## src/rtl/debounce_arbiter_pkg.sv

```systemverilog
// Shared types and the round-robin search used by the debounce arbiter.
package debounce_arbiter_pkg;

  localparam int unsigned MAX_CH = 32;
  localparam int unsigned IDX_W  = 5;

  typedef enum logic [0:0] {ARB_IDLE, ARB_PRESENT} arb_state_t;

  typedef struct packed {
    logic             found;
    logic [IDX_W-1:0] idx;
  } rr_grant_t;

  // First set bit after last_grant, wrapping modulo n_ch.
  function automatic rr_grant_t next_rr(input logic [MAX_CH-1:0] pending,
                                        input int unsigned       n_ch,
                                        input int unsigned       last_grant);
    rr_grant_t   g;
    int unsigned c;
    g = '0;
    for (int unsigned k = 1; k <= MAX_CH; k++) begin
      c = (last_grant + k) % n_ch;
      if (k <= n_ch && !g.found && pending[c[IDX_W-1:0]]) begin
        g.found = 1'b1;
        g.idx   = c[IDX_W-1:0];
      end
    end
    return g;
  endfunction

endpackage

```

## src/rtl/debounce_arbiter_tick.sv

```systemverilog
// Free-running prescaler: one-cycle tick every TICK_CYCLES clocks.
module tick_gen
  import debounce_arbiter_pkg::*;
#(
  parameter int TICK_CYCLES = 100000
) (
  input  logic clk,
  input  logic reset_n,
  output logic tick
);

  localparam int            CW   = (TICK_CYCLES > 1) ? $clog2(TICK_CYCLES) : 1;
  localparam logic [CW-1:0] LAST = CW'(TICK_CYCLES - 1);

  logic [CW-1:0] cnt_q, cnt_d;

  assign tick  = (cnt_q == LAST);
  assign cnt_d = tick ? '0 : cnt_q + 1'b1;

  always_ff @(posedge clk or negedge reset_n) begin
    if (!reset_n) cnt_q <= '0;
    else          cnt_q <= cnt_d;
  end

endmodule

```

## src/rtl/debounce_arbiter.sv

```systemverilog
// Multi-channel debouncer sharing one prescaler; debounced edges are queued
// as pending flags and delivered round-robin over a valid/ready port.
module debounce_arbiter
  import debounce_arbiter_pkg::*;
#(
  parameter  int N_CH         = 4,
  parameter  int TICK_CYCLES  = 100000,
  parameter  int STABLE_TICKS = 5,
  localparam int CH_W         = $clog2(N_CH)
) (
  input  logic            clk,
  input  logic            reset_n,
  input  logic [N_CH-1:0] noisy,
  output logic [N_CH-1:0] debounced,
  output logic            evt_valid,
  input  logic            evt_ready,
  output logic [CH_W-1:0] evt_ch,
  output logic            evt_level,
  output logic            overrun
);

  localparam int               CNT_W    = $clog2(STABLE_TICKS + 1);
  localparam logic [CNT_W-1:0] CNT_LAST = CNT_W'(STABLE_TICKS - 1);

  logic tick;

  tick_gen #(.TICK_CYCLES(TICK_CYCLES)) u_tick (
    .clk     (clk),
    .reset_n (reset_n),
    .tick    (tick)
  );

  logic [N_CH-1:0]            sync1_q, sync2_q;
  logic [N_CH-1:0]            deb_q, deb_d, pend_q, pend_d, flip, clr;
  logic [N_CH-1:0][CNT_W-1:0] cnt_q, cnt_d;
  logic                       ovr_q, ovr_d;
  arb_state_t                 state_q, state_d;
  logic [CH_W-1:0]            last_q, last_d, ch_q, ch_d;
  logic                       lvl_q, lvl_d;
  logic [MAX_CH-1:0]          pend_ext;
  rr_grant_t                  grant;

  // A matching input clears the count before a tick can advance it.
  always_comb begin
    flip  = '0;
    cnt_d = cnt_q;
    for (int i = 0; i < N_CH; i++) begin
      if (sync2_q[i] == deb_q[i]) begin
        cnt_d[i] = '0;
      end else if (tick) begin
        if (cnt_q[i] == CNT_LAST) begin
          flip[i]  = 1'b1;
          cnt_d[i] = '0;
        end else begin
          cnt_d[i] = cnt_q[i] + 1'b1;
        end
      end
    end
  end

  // Set beats clear, so a flip on the channel being granted is re-queued.
  assign deb_d  = deb_q ^ flip;
  assign pend_d = (pend_q & ~clr) | flip;
  assign ovr_d  = |(flip & pend_q & ~clr);

  always_comb begin
    pend_ext               = '0;
    pend_ext[N_CH-1:0]     = pend_q;
    grant                  = next_rr(pend_ext, N_CH, 32'(last_q));
    state_d                = state_q;
    last_d                 = last_q;
    ch_d                   = ch_q;
    lvl_d                  = lvl_q;
    clr                    = '0;
    case (state_q)
      ARB_IDLE: begin
        if (grant.found) begin
          ch_d      = grant.idx[CH_W-1:0];
          lvl_d     = deb_q[ch_d];
          clr[ch_d] = 1'b1;
          last_d    = ch_d;
          state_d   = ARB_PRESENT;
        end
      end
      ARB_PRESENT: if (evt_ready) state_d = ARB_IDLE;
      default:     state_d = ARB_IDLE;
    endcase
  end

  always_ff @(posedge clk or negedge reset_n) begin
    if (!reset_n) begin
      sync1_q <= '0;
      sync2_q <= '0;
      deb_q   <= '0;
      cnt_q   <= '0;
      pend_q  <= '0;
      ovr_q   <= 1'b0;
      state_q <= ARB_IDLE;
      last_q  <= CH_W'(N_CH - 1);
      ch_q    <= '0;
      lvl_q   <= 1'b0;
    end else begin
      sync1_q <= noisy;
      sync2_q <= sync1_q;
      deb_q   <= deb_d;
      cnt_q   <= cnt_d;
      pend_q  <= pend_d;
      ovr_q   <= ovr_d;
      state_q <= state_d;
      last_q  <= last_d;
      ch_q    <= ch_d;
      lvl_q   <= lvl_d;
    end
  end

  assign debounced = deb_q;
  assign evt_valid = (state_q == ARB_PRESENT);
  assign evt_ch    = ch_q;
  assign evt_level = lvl_q;
  assign overrun   = ovr_q;

endmodule

```

## config.mk

```make
export PLATFORM = ihp-sg13g2
export DESIGN_NAME = debounce_arbiter
export DESIGN_NICKNAME = d
export VERILOG_FILES = /design/src/rtl/debounce_arbiter_pkg.sv /design/src/rtl/debounce_arbiter_tick.sv /design/src/rtl/debounce_arbiter.sv
export SDC_FILE = /design/constraint.sdc
export NUM_CORES = 1
export LEC_CHECK = 0
export BUFFER_PORTS_ARGS = -buffer_cell sg13g2_buf_2
export CELL_PAD_IN_SITES_DETAIL_PLACEMENT = 1
export CELL_PAD_IN_SITES_GLOBAL_PLACEMENT = 2
export CORE_AREA = 35 35 134 137
export DETAILED_ROUTE_END_ITERATION = 8
export DIE_AREA = 0 0 169 172
export PLACE_DENSITY_LB_ADDON = 0.05
export SYNTH_ARGS = -nofsm -noshare
export SYNTH_HDL_FRONTEND = slang
export SYNTH_SLANG_ARGS = --single-unit
```

## constraint.sdc

```tcl
create_clock -name clk -period 3.4 [get_ports clk]
set_input_delay 0.17 -clock clk [delete_from_list [all_inputs] [get_ports clk]]
set_output_delay 0.17 -clock clk [all_outputs]
set_load 0.01 [all_outputs]
```

# Word level (Yosys, flattened, before mapping)
# Cells that the tools add are included.
# classes
muxes	46
addsub	9
n_bitwise	7
n_reduce_logical	13
order_cmp	6
eq_ne	9
# ops
cell	n
$mux W3	12
$lt A2 B6 Y1 const B	4
$mux W6	4
$mux W1	20
$add A17 B1 Y17 const B	1
$eq A17 B17 Y1 const B	1
$mux W17	1
$add A3 B1 Y3 const B	4
$and A4 B4 Y4	3
$eq A3 B3 Y1 const B	4
$bmux W1 S2	5
$mux W4	2
$reduce_bool A2 Y1	4
$add A2 B1 Y2 const B	2
$add A2 B2 Y2 const B	2
$eq A1 B1 Y1	4
$logic_and A1 B1 Y1	4
$not A4 Y4	1
$or A4 B4 Y4	1
$reduce_or A4 Y1	1
$xor A4 B4 Y4	1
$logic_not A1 Y1	3
$lt A2 B3 Y1 const B	1
$demux W1 S2	1
other kinds (4)	4
# word_totals
inputBits	7
out_inout_bits	9
wordCells	104
reg_bits	52

# Longest topological paths before layout
# Gate-level depths: netlist of the first run.
# logic_depth
word_depth	22
ltp_mapped	8
depth_no_buf	6

# By module
# Synthesis of the first run repeated with hierarchy kept, for this count alone.
# unflattened
hier_cells	236
area_unflattened_um2	4392.5
# by_module_without_submodules
module	area_per_inst_um2	instances	cells_each	seq_area_each_um2
debounce_arbiter	2977.2	1	166	1714.6
tick_gen	1415.2	1	70	832.8

# Worst setup path before layout of the first run
# OpenSTA, ideal clock, no wires.
# synth_path
kind	register to register
startpoint	register u_tick.cnt_q[0]
endpoint	register u_tick.cnt_q[16]
period_less_slack_ps	1341
t_required_ps	3278
arrival_ps	1220
path_stages_with_launch	7
slack_ps	2059
cell_sequence	dfrbpq_1 -> and4_2 -> nand4_1 -> nor4_2 -> nand4_1 -> nor2_2 -> mux2_1
# synth_between
elab_chain_cells	2
elab_cells_between_ends	3
cone_classes	add/sub (1); eq/ne (1); mux (1)
# synth_rtl
element	line	source
start: declaration	debounce_arbiter_tick.sv:15	logic [CW-1:0] cnt_q, cnt_d;
start signal: assignment	debounce_arbiter_tick.sv:22	else cnt_q <= cnt_d;
$add A17 B1 Y17 / $eq A17 B17 Y1 (equally long branches)	debounce_arbiter_tick.sv:18, debounce_arbiter_tick.sv:17	
$mux W17 (*)	debounce_arbiter_tick.sv:18	assign cnt_d = tick ? '0 : cnt_q + 1'b1;
named net u_tick.cnt_d[16]	debounce_arbiter_tick.sv:15	
# Mark *: on every way through the listed nets, which the timed path passes. The rest lies on a longest branch.
# A chain may end at the register's enable or synchronous reset.

# Worst setup path after layout of the first run
# layout_path
startpoint	register u_tick.cnt_q[7]
endpoint	register deb_q[0] (netlist: debounced[0])
# layout_between
elab_chain_cells	4
# layout_rtl
element	line	source
$eq A17 B17 Y1	debounce_arbiter_tick.sv:17	assign tick = (cnt_q == LAST);
$mux W1	debounce_arbiter.sv:50	end else if (tick) begin
$mux W1	debounce_arbiter.sv:48	if (sync2_q[i] == deb_q[i]) begin
$xor A4 B4 Y4	debounce_arbiter.sv:62	assign deb_d = deb_q ^ flip;
end signal: assignment	debounce_arbiter.sv:94	deb_q <= '0;
end signal: assignment	debounce_arbiter.sv:105	deb_q <= deb_d;
end: declaration	debounce_arbiter.sv:34	logic [N_CH-1:0] deb_q, deb_d, pend_q, pend_d, flip, clr;
# Every way passes these cells.

==> results.sh, run 1 <==
export IMPL_outcome="finished, final reports clean"
export IMPL_num_vias=1693
export IMPL_finalHoldViolCount=0
export IMPL_netlist_top_cells_area="sg13g2_dfrbpq_1 59%, sg13g2_xnor2_1 4.7%, sg13g2_mux2_1 3.4%"
export IMPL_core_area_um2=9720
export IMPL_post_synth_top_area_fraction=0.592
export IMPL_wl_per_cell_um=28.2
export IMPL_cts_buffers_inserted=9
export IMPL_n_antenna_cell=0
export IMPL_netlist_instances=226
export IMPL_post_synth_cell_area_avg_um2=19.1
export IMPL_cts_tree="done"
export IMPL_wl_metal4_um=105
export IMPL_dr_first_iter_drc_count=130
export IMPL_timing_critical_path_arrival_ns=1.79
export IMPL_sw_share=0.135
export IMPL_yosys_warning_count=1
export IMPL_initial_antenna_violation_count=0
export IMPL_critical_path_required_ns=3.53
export IMPL_die_area_um2=29100
export IMPL_finalWeightedCongestion=0.480
export IMPL_clkSlewWorstSetupHoldPaths_ns=0.05
export IMPL_finalSetupTns_ns=0
export IMPL_timing_final_crit_period_ns=1.66
export IMPL_finalWirelength_mm=7.45
export IMPL_power_density_nw_per_um2=228
export IMPL_placementRows=26
export IMPL_top_level_ports=16
export IMPL_fp_dieH_um=172
export IMPL_synth_lib_cells_used_distinct=27
export IMPL_initial_core_util=0.443
export IMPL_yosys_register_bits=52
export IMPL_chipWidth_um=169
export IMPL_placement_cell_area_um2=4490
export IMPL_vias_per_cell=6.41
export IMPL_cp_end_kind="flop"
export IMPL_synth_compound_gate_area_share=0.0775
export IMPL_globalRoute_totalOverflow=0
export IMPL_synth_area_um2=4310
export IMPL_switching_power_uw=145
export IMPL_final_period_utilization=0.488
export IMPL_tightest_slew_ns=0.406
export IMPL_path_max_fanout=7
export IMPL_cts_repair_resized=0
export IMPL_post_synthesis_mux_area_share=0.0337
export IMPL_cts_max_path_buffers=2
export IMPL_timing_setup_critical_path_class="flop to flop"
export IMPL_design_final_nets=269
export IMPL_routed_wl_metal3_mm=3.14
export IMPL_first_pass_grt_wire_length_mm=11.8
export IMPL_slew_viol_final=0
export IMPL_p_leak_nw=312
export IMPL_worstHoldPathType="input pin to flop"
export IMPL_seq_area_frac_synth=0.592
export IMPL_deepest_level_of_the_cts_h_tree=3
export IMPL_drv_fanout=0
export IMPL_worst_skew_pair_late_latency_ns=0.24
export IMPL_synth_largest_area_cell="sg13g2_dfrbpq_1"
export IMPL_finalSetupViolations=0
export IMPL_synth_nets=233
export IMPL_grt_max_degree=9
export IMPL_post_cts_setup_buffers=0
export IMPL_fin_skew_ns=0.00785
export IMPL_n_tap_cell=0
export IMPL_drc_errors=0
export IMPL_via_count_of_the_first_global_routing_pass=1780
export IMPL_post_route_cells_drive_above_1_share=0.102
export IMPL_hold_buffers=1
export IMPL_syn_to_final_growth_pct=9.23
export IMPL_root_buffer="sg13g2_buf_4"
export IMPL_timing_max_cap_violations=0
export IMPL_power_ir_vdd_worst_mv=1.19
export IMPL_grt_setup_unrepaired="false"
export IMPL_post_synth_xor_area_fraction=0.0742
export IMPL_achievable_frequency_mhz=603
export IMPL_yosys_most_used_dff="sg13g2_dfrbpq_1"
export IMPL_worst_slew_margin_relative_to_its_limit=0.838
export IMPL_io_buffers=15
export IMPL_final_design_area_no_fill_um2=4700
export IMPL_startpoint_type="flop"
export IMPL_p_int_uw=928
export IMPL_main_combinational_cell_family_by_area_after_synthesis="simple AND/OR/NAND/NOR gates"
export IMPL_synthSimpleGateAreaFrac=0.200
export IMPL_place_hpwl_mm=5.75
export IMPL_clock_sinks=52
export IMPL_global_route_usage_over_all_layers=0.0362
export IMPL_drtPass1Iterations=4
export IMPL_post_route_util=0.484
export IMPL_comb_power_share=0.016
export IMPL_clock_power_share=0.219
export IMPL_route_layer_metal2_wl_mm=4.20
export IMPL_power_frac_seq=0.765
export IMPL_antenna_violating_nets_post_route=0
[logic make-up after synthesis]
group | count (synthesis)
AO/OA/AOI/OAI | 33
flip-flops | 52
multiplexers | 8
XOR/XNOR | 22
AND/OR/NAND/NOR | 94
buffers and inverters | 17
[layout make-up]
class / instances / area (um^2)
repair buffers: 29 / 274
flip-flops and latches: 52 / 2550
clock buffers: 9 / 131
inverters: 13 / 70.8
fillers: 630 / 5020
clock inverters: 4 / 21.8
multi-input cells: 157 / 1660
[Yosys cell counts (6+ instances only)]
cell,n
sg13g2_dfrbpq_1,52
sg13g2_nor2_1,20
sg13g2_nand2_1,15
sg13g2_xnor2_1,14
sg13g2_inv_1,13
sg13g2_a21oi_1,11
sg13g2_o21ai_1,11
sg13g2_nand3_1,10
sg13g2_nor2b_1,9
sg13g2_a21o_1,8
sg13g2_mux2_1,8
sg13g2_nor3_1,8
sg13g2_xor2_1,8
sg13g2_nand2b_1,6
[metrics by stage]
step	cells	hold slack, ns	power [mW]	setup slack (ns)
after CTS	261	0.00270	1.08	1.75
after global placement	247	0.184	0.847	1.83
final	264	0.0718	1.07	1.74
after global routing	264	0.0511	1.10	1.61
after detailed placement	247	0.186	0.847	1.74
after floorplan	226	0.184	0.835	2.06
[layer usage]
metal / part of all wire / track usage
Metal3: 0.42 / 0.0533
Metal4: 0.014 / 0
Metal2: 0.56 / 0.0965
Metal5: 0 / 0
[power groups by stage]
| stage | Clock, mW | Combinational (mW) | Sequential [mW] |
|---|---|---|---|
| after floorplan | 0 | 0.00200 | 0.833 |
| after global placement | 0 | 0.0138 | 0.833 |
| after detailed placement | 0 | 0.0144 | 0.833 |
| after CTS | 0.244 | 0.0151 | 0.821 |
| after global routing | 0.261 | 0.0188 | 0.820 |
| final | 0.235 | 0.0170 | 0.821 |
[cell usage in the layout (no fill, tap or decap), types with 4 or more instances in the layout]
| cell type | synthesis | routed |
|---|---|---|
| sg13g2_nand2_1 | 15 | 15 |
| sg13g2_o21ai_1 | 11 | 11 |
| sg13g2_dfrbpq_1 | 52 | 52 |
| sg13g2_nor2b_1 | 9 | 9 |
| sg13g2_xor2_1 | 8 | 8 |
| sg13g2_xnor2_1 | 14 | 14 |
| sg13g2_nand3_1 | 10 | 10 |
| sg13g2_nor2_1 | 20 | 20 |
| sg13g2_dlygate4sd3_1 | 0 | 4 |
| sg13g2_buf_4 | 0 | 9 |
| sg13g2_nand2b_1 | 6 | 6 |
| sg13g2_buf_1 | 4 | 10 |
| sg13g2_buf_2 | 0 | 15 |
| sg13g2_mux2_1 | 8 | 8 |
| sg13g2_nor4_1 | 5 | 5 |
| sg13g2_nand4_1 | 5 | 5 |
| sg13g2_a21oi_1 | 11 | 11 |
| sg13g2_nor3_1 | 8 | 8 |
| sg13g2_a21o_1 | 8 | 8 |
| sg13g2_inv_1 | 13 | 17 |
[flip-flops by register name (all words and copies together) (netlist names)]
signal and cells:
pend_q 4, debounced 4, u_tick.cnt_q 17, last_q 2, sync2_q 4, overrun 1, evt_valid 1, evt_level 1
sync1_q 4, cnt_q 12, evt_ch 2
[worst max-delay path, cell delays in order (launching register included)]
cell and delay [ns]:
sg13g2_dfrbpq_1 0.18, sg13g2_inv_1 0.07, sg13g2_nor4_1 0.26, sg13g2_nand4_1 0.34, sg13g2_buf_1 0.20, sg13g2_buf_1 0.16
sg13g2_nor3_1 0.16, sg13g2_mux2_1 0.19
[path summary, 6_finish.rpt]
kind	start	end	slack, ns	cells after the start
setup / recovery	u_tick.cnt_q[7]$_DFF_PN0_	debounced[0]$_DFF_PN0_	1.74	7
hold / removal	evt_ready	evt_valid$_DFF_PN0_	0.07	2
setup reg to reg	u_tick.cnt_q[7]$_DFF_PN0_	debounced[0]$_DFF_PN0_	1.74	7
hold reg to reg	sync1_q[2]$_DFF_PN0_	sync2_q[2]$_DFF_PN0_	0.20	0
max in group asynchronous	reset_n	pend_q[2]$_DFF_PN0_	2.47	4
min in group asynchronous	reset_n	u_tick.cnt_q[10]$_DFF_PN0_	0.16	1
Power figures use the tool's default switching activity.
==> run 2, diff against run 1 <==
- CORE_AREA: 35 35 134 137 -> 35 35 138 141
- DIE_AREA: 0 0 169 172 -> 0 0 173 176
- clock period: 3.4 -> 1.6 ns (I/O delays scaled with it)
==> run 2 against run 1 <==
Effect of this change:
- clock skew decreased by 0.0028 ns
- register-to-register slack got worse by 1.6 ns
- core utilization down 2.9 points
- non-clock buffer count grew 7
- via count grew 1.2%
- sequential share of layout area shrank 0.72 points
- worst hold slack got worse by 0.026 ns
- cell count rose by 2.7%
- critical endpoint is now u_tick.cnt_q[16]$_DFF_PN0_
==> results.sh, run 2 (synthesis gave the netlist of run 1 again) <==
export IMPL_outcome="finished, final reports clean"
export IMPL_finalSetupViolations=0
export IMPL_path_common_cell="sg13g2_nand4_1"
export IMPL_chipWidth_um=173
export IMPL_place_detailed_instances=253
export IMPL_tightest_slew_ns=0.277
export IMPL_design_final_nets=276
export IMPL_timing_final_crit_period_ns=1.43
export IMPL_largest_register="u_tick.cnt_q"
export IMPL_wl_per_cell_um=26.5
export IMPL_cp_end_kind="flop"
export IMPL_power_frac_seq=0.768
export IMPL_worst_skew_pair_late_latency_ns=0.23
export IMPL_post_route_cells_drive_above_1_share=0.107
export IMPL_fin_skew_ns=0.00503
export IMPL_reg2reg_depth=6
export IMPL_placementRows=27
export IMPL_reg2reg_slack_ns=0.17
export IMPL_critical_path_required_ns=1.72
export IMPL_place_hpwl_mm=5.65
export IMPL_finalWeightedCongestion=0.479
export IMPL_syn_to_final_growth_pct=10.7
export IMPL_deepest_level_of_the_cts_h_tree=3
export IMPL_globalRoute_totalOverflow=0
export IMPL_leading_cell_types_in_the_layout_fill_and_taps_excluded="52 x sg13g2_dfrbpq_1, 20 x sg13g2_nor2_1, 17 x sg13g2_inv_1, 17 x sg13g2_buf_2, 15 x sg13g2_nand2_1"
export IMPL_io_buffers=15
export IMPL_root_buffer="sg13g2_buf_4"
export IMPL_initial_core_util=0.411
export IMPL_reg2reg_to="u_tick.cnt_q[16]$_DFF_PN0_"
export IMPL_final_period_utilization=0.896
export IMPL_power_ir_vdd_worst_mv=3.21
export IMPL_num_vias=1714
export IMPL_power_density_nw_per_um2=477
export IMPL_layout_cells_most_common="sg13g2_dfrbpq_1"
export IMPL_n_tap_cell=0
export IMPL_drv_fanout=0
export IMPL_worst_slew_margin_relative_to_its_limit=0.890
export IMPL_global_route_usage_over_all_layers=0.0335
export IMPL_slew_viol_final=0
export IMPL_routed_wl_metal3_mm=3.14
export IMPL_switching_power_uw=299
export IMPL_finalHoldViolCount=0
export IMPL_grt_max_degree=9
export IMPL_grt_setup_unrepaired="false"
export IMPL_p_leak_nw=353
export IMPL_achievable_frequency_mhz=697
export IMPL_fp_dieH_um=176
export IMPL_route_layer_metal2_wl_mm=3.97
export IMPL_vias_per_cell=6.32
export IMPL_critical_path_reg2reg_startpoint="u_tick.cnt_q[0]$_DFF_PN0_"
export IMPL_n_antenna_cell=0
export IMPL_comb_power_share=0.017
export IMPL_first_pass_grt_wire_length_mm=11.8
export IMPL_finalWirelength_mm=7.19
export IMPL_core_area_um2=10500
export IMPL_cts_max_path_buffers=2
export IMPL_cpMaxStageDelayCell="sg13g2_dfrbpq_1"
export IMPL_top_level_ports=16
export IMPL_startpoint_type="flop"
export IMPL_worstHoldPathType="input pin to asynchronous set/reset pin"
export IMPL_clock_power_share=0.216
export IMPL_p_int_mw=1.97
export IMPL_sw_share=0.132
export IMPL_clock_sinks=52
export IMPL_cts_tree="done"
export IMPL_pre_cts_slack_ns=0.182
export IMPL_timing_critical_path_arrival_ns=1.55
export IMPL_initial_antenna_violation_count=0
export IMPL_drc_errors=0
export IMPL_path_max_fanout=5
export IMPL_dr_first_iter_drc_count=69
export IMPL_via_count_of_the_first_global_routing_pass=1855
export IMPL_timing_setup_critical_path_class="flop to flop"
export IMPL_clkSlewWorstSetupHoldPaths_ns=0.05
export IMPL_top_registers="u_tick.cnt_q: 17 flops, cnt_q: 12 flops"
export IMPL_worst_slack_ns=0.166
export IMPL_critical_path_max_stage_delay_ns=0.23
export IMPL_antenna_violating_nets_post_route=0
export IMPL_hold_ws_ns=0.0457
export IMPL_cts_buffers_inserted=9
export IMPL_timing_max_cap_violations=0
export IMPL_die_area_um2=30400
export IMPL_finalSetupTns_ns=0
export IMPL_path_cells="and4_2 -> nand4_1 -> nor4_2 -> nand4_1 -> nor2_2 -> mux2_1"
export IMPL_drtPass1Iterations=6
export IMPL_number_of_flip_flops_in_the_largest_register=17
export IMPL_wl_metal4_um=81
export IMPL_instances_no_fill=271
-- run 2: final cells by class --
| class | instances | area (um^2) |
|---|---|---|
| clock inverters | 4 | 21.8 |
| inverters | 13 | 70.8 |
| repair buffers | 36 | 337 |
| flip-flops and latches | 52 | 2550 |
| fillers | 708 | 5720 |
| clock buffers | 9 | 131 |
| multi-input cells | 157 | 1660 |
-- run 2: worst max-delay path, delay by kind of cell, from the launching register on --
kind | cells | cell delay, ns
muxes | 1 | 0.16
DFF | 1 | 0.23
and+or+nand+nor | 5 | 0.92
-- run 2: timing repair --
item | CTS | global route
hold buffers | 5 | 0
resized for setup | 0 | 0
endpoints found under the hold margin | 5 | 0
setup buffers | 0 | 0
-- run 2: worst max-delay path by stage --
stage / startpoint / end / slack (ns) / cells past startpoint
after floorplan: u_tick.cnt_q[0]$_DFF_PN0_ / u_tick.cnt_q[16]$_DFF_PN0_ / 0.26 / 6
after global placement: u_tick.cnt_q[0]$_DFF_PN0_ / overrun$_DFF_PN0_ / 0.25 / 6
after detailed placement: u_tick.cnt_q[0]$_DFF_PN0_ / u_tick.cnt_q[16]$_DFF_PN0_ / 0.18 / 6
after CTS: u_tick.cnt_q[0]$_DFF_PN0_ / u_tick.cnt_q[16]$_DFF_PN0_ / 0.17 / 6
after global routing: u_tick.cnt_q[0]$_DFF_PN0_ / u_tick.cnt_q[16]$_DFF_PN0_ / 0.04 / 6
final: u_tick.cnt_q[0]$_DFF_PN0_ / u_tick.cnt_q[16]$_DFF_PN0_ / 0.17 / 6
-- run 2: layer usage --
| layer | vias to the layer above | part of all wire | global-route usage |
|---|---|---|---|
| Metal1 | 912 | - | - |
| Metal2 | 782 | 0.55 | 0.0868 |
| Metal3 | 20 | 0.44 | 0.0513 |
| Metal4 | 0 | 0.011 | 0 |
| Metal5 | - | 0 | 0 |
-- run 2: metrics by stage --
stage / total power, mW / instance area [um^2] / utilization
3_3_place_gp: 1.80 / 4530 / 0.432
4_1_cts: 2.30 / 4770 / 0.455
5_1_grt: 2.34 / 4770 / 0.455
3_5_place_dp: 1.80 / 4530 / 0.432
2_1_floorplan: 1.77 / 4310 / -
6_report: 2.27 / 4770 / 0.455
-- run 2: power by group through the flow --
| stage | logic (mW) | registers (mW) | clock network [mW] |
|---|---|---|---|
| CTS | 0.0390 | 1.74 | 0.517 |
| floorplan | 0.00423 | 1.77 | 0 |
| detailed placement | 0.0315 | 1.77 | 0 |
| global route | 0.0422 | 1.74 | 0.557 |
| finish | 0.0378 | 1.75 | 0.490 |
| global placement | 0.0305 | 1.77 | 0 |
==> run 3, diff against run 2 <==
- CORE_AREA: 35 35 138 141 -> 35 35 151 131
- CTS_CLUSTER_SIZE: unset -> 5
- DIE_AREA: 0 0 173 176 -> 0 0 186 166
- SYNTH_HIERARCHICAL: unset -> 1
==> run 3 against run 2 <==
Effect of this change:
- routed wire length increased by 1.2%
- global-route usage about the same
- critical path depth rose by 3
- core utilization up 1.6 points
- first-iteration DRC count decreased by 35%
- cell count up 6.6%
- largest cell class unchanged
==> results.sh, run 3 <==
export IMPL_outcome="finished, final reports clean"
export IMPL_antenna_violating_nets_post_route=0
export IMPL_place_detailed_instances=264
export IMPL_yosys_register_bits=52
export IMPL_place_hpwl_mm=5.46
export IMPL_first_pass_grt_wire_length_mm=12.0
export IMPL_layout_cells_most_common="sg13g2_dfrbpq_1"
export IMPL_chipWidth_um=186
export IMPL_num_vias=1745
export IMPL_clkSlewWorstSetupHoldPaths_ns=0.05
export IMPL_critical_path_reg2reg_startpoint="u_tick/cnt_q[0]$_DFF_PN0_"
export IMPL_timing_setup_critical_path_class="flop to flop"
export IMPL_instances_no_fill=289
export IMPL_clock_sinks=52
export IMPL_timing_max_cap_violations=0
export IMPL_synth_most_common_cell="sg13g2_dfrbpq_1"
export IMPL_cts_max_path_buffers=2
export IMPL_placementRows=24
export IMPL_via_count_of_the_first_global_routing_pass=1986
export IMPL_finalSetupViolations=0
export IMPL_top_level_ports=16
export IMPL_initial_core_util=0.419
export IMPL_post_route_cells_drive_above_1_share=0.131
export IMPL_dr_first_iter_drc_count=45
export IMPL_yosys_most_used_dff="sg13g2_dfrbpq_1"
export IMPL_largest_register="u_tick/cnt_q"
export IMPL_drtPass1Iterations=4
export IMPL_timing_critical_path_arrival_ns=1.53
export IMPL_wl_per_cell_um=25.2
export IMPL_cts_tree="done"
export IMPL_fill_cells=702
export IMPL_commonest_cells_post_synth="52 x sg13g2_dfrbpq_1, 25 x sg13g2_nor2_1, 19 x sg13g2_xnor2_1, 16 x sg13g2_o21ai_1, 14 x sg13g2_nand2_1"
export IMPL_cp_end_kind="flop"
export IMPL_seq_area_frac_synth=0.580
export IMPL_setup_worst_path_start="u_tick/cnt_q[0]$_DFF_PN0_"
export IMPL_worstHoldPathType="input pin to asynchronous set/reset pin"
export IMPL_final_period_utilization=0.887
export IMPL_drv_fanout=0
export IMPL_n_antenna_cell=0
export IMPL_root_buffer="sg13g2_buf_4"
export IMPL_power_ir_vdd_worst_mv=6.14
export IMPL_post_synth_top_area_fraction=0.580
export IMPL_top_registers="u_tick/cnt_q: 17 flops, cnt_q: 12 flops"
export IMPL_worst_slack_ns=0.182
export IMPL_tightest_slew_ns=0.391
export IMPL_synth_lib_cells_used_distinct=32
export IMPL_slew_viol_final=0
export IMPL_netlist_top_cells_area="sg13g2_dfrbpq_1 58%, sg13g2_xnor2_1 6.3%, sg13g2_nor2_1 4.1%"
export IMPL_n_tap_cell=0
export IMPL_design_final_nets=294
export IMPL_global_route_usage_over_all_layers=0.0331
export IMPL_synth_largest_area_cell="sg13g2_dfrbpq_1"
export IMPL_worst_slew_margin_relative_to_its_limit=0.844
export IMPL_cts_buffers_inserted=9
export IMPL_synth_nets=243
export IMPL_initial_antenna_violation_count=0
export IMPL_timing_final_crit_period_ns=1.42
export IMPL_achievable_frequency_mhz=705
export IMPL_power_density_nw_per_um2=461
export IMPL_yosys_warning_count=4
export IMPL_finalWeightedCongestion=0.483
export IMPL_worst_skew_pair_late_latency_ns=0.23
export IMPL_synth_area_um2=4390
export IMPL_syn_to_final_growth_pct=12.4
export IMPL_core_area_um2=10500
export IMPL_pre_cts_slack_ns=0.0688
export IMPL_number_of_flip_flops_in_the_largest_register=17
export IMPL_grt_max_degree=9
export IMPL_critical_path_required_ns=1.71
export IMPL_fp_dieH_um=166
export IMPL_finalHoldViolCount=0
export IMPL_fin_skew_ns=0.00218
export IMPL_startpoint_type="flop"
export IMPL_io_buffers=15
export IMPL_vias_per_cell=6.04
export IMPL_leading_cell_types_in_the_layout_fill_and_taps_excluded="52 x sg13g2_dfrbpq_1, 25 x sg13g2_nor2_1, 21 x sg13g2_buf_1"
export IMPL_post_synth_cell_area_avg_um2=18.6
export IMPL_finalWirelength_mm=7.27
export IMPL_deepest_level_of_the_cts_h_tree=3
export IMPL_globalRoute_totalOverflow=0
export IMPL_drc_errors=0
export IMPL_total_power_mw=2.27
export IMPL_die_area_um2=30900
export IMPL_p_leak_nw=342
export IMPL_path_max_fanout=6
export IMPL_netlist_instances=236
==> run 3: cells by family after synthesis <==
| logic type | Yosys count | share of synthesized area |
|---|---|---|
| compound gates | 39 | 0.0884 |
| xor+xnor | 25 | 0.0826 |
| buf+inv | 15 | 0.0198 |
| flops | 52 | 0.580 |
| mux | 3 | 0.0124 |
| simple gates | 102 | 0.217 |
==> run 3: where the power goes <==
part / internal (mW) / total [mW] / switching, mW
clock network: 0.215 / 0.490 / 0.275
registers: 1.74 / 1.75 / 0.00211
logic: 0.0161 / 0.0387 / 0.0225
total: 1.97 / 2.27 / 0.300
==> run 3: worst paths after layout <==
path	to	slack, ns	depth (start not counted)
min in group clk	sync2_q[0]$_DFF_PN0_	0.20	0
hold reg to reg	sync2_q[0]$_DFF_PN0_	0.20	0
setup reg to reg	cnt_q[11]$_DFFE_PN0P_	0.18	9
setup / recovery	cnt_q[11]$_DFFE_PN0P_	0.18	9
hold / removal	sync1_q[3]$_DFF_PN0_	0.05	1
max in group asynchronous	u_tick/cnt_q[14]$_DFF_PN0_	1.03	3
==> run 3: repair_timing <==
item / 4_1_cts / 5_1_grt
endpoints found under the setup margin: 0 / 10
hold buffers: 5 / 0
gates resized for setup: 0 / 5
hold endpoints to repair: 5 / 0
setup buffers: 0 / 7
==> run 3: layout make-up <==
class,count,area (um^2),area share
clock buffer,9,131,0.0265
clock inverter,4,21.8,0.00441
inverter,12,67.1,0.0136
multi-input combinational,169,1780,0.361
sequential,52,2550,0.516
timing repair buffer,43,388,0.0787
==> run 3: metal layers <==
layer	track usage	vias up	wire length [um]
Metal5	0	-	0
Metal4	0	0	4
Metal2	0.0702	786	3690
Metal3	0.0627	2	3580
Metal1	-	957	-
==> run 3: critical path: stages (launching register included) <==
cell and delay [ns]:
sg13g2_dfrbpq_1 0.24, sg13g2_and4_1 0.19, sg13g2_nand2_1 0.12, sg13g2_nor4_2 0.15, sg13g2_buf_2 0.15, sg13g2_buf_1 0.12, sg13g2_nand2_1 0.09, sg13g2_o21ai_1 0.10
sg13g2_a22oi_1 0.07, sg13g2_nor2_1 0.06
==> run 3: per-stage QoR <==
step / TNS, ns / cell area [um^2] / hold WS (ns) / util
after global routing: -0.00185 / 4940 / 0.0289 / 0.470
after detailed placement: 0 / 4620 / 0.172 / 0.441
final: 0 / 4940 / 0.0509 / 0.470
after CTS: 0 / 4860 / 0.0434 / 0.463
after global placement: 0 / 4620 / 0.171 / 0.441
after floorplan: 0 / 4390 / 0.112 / -
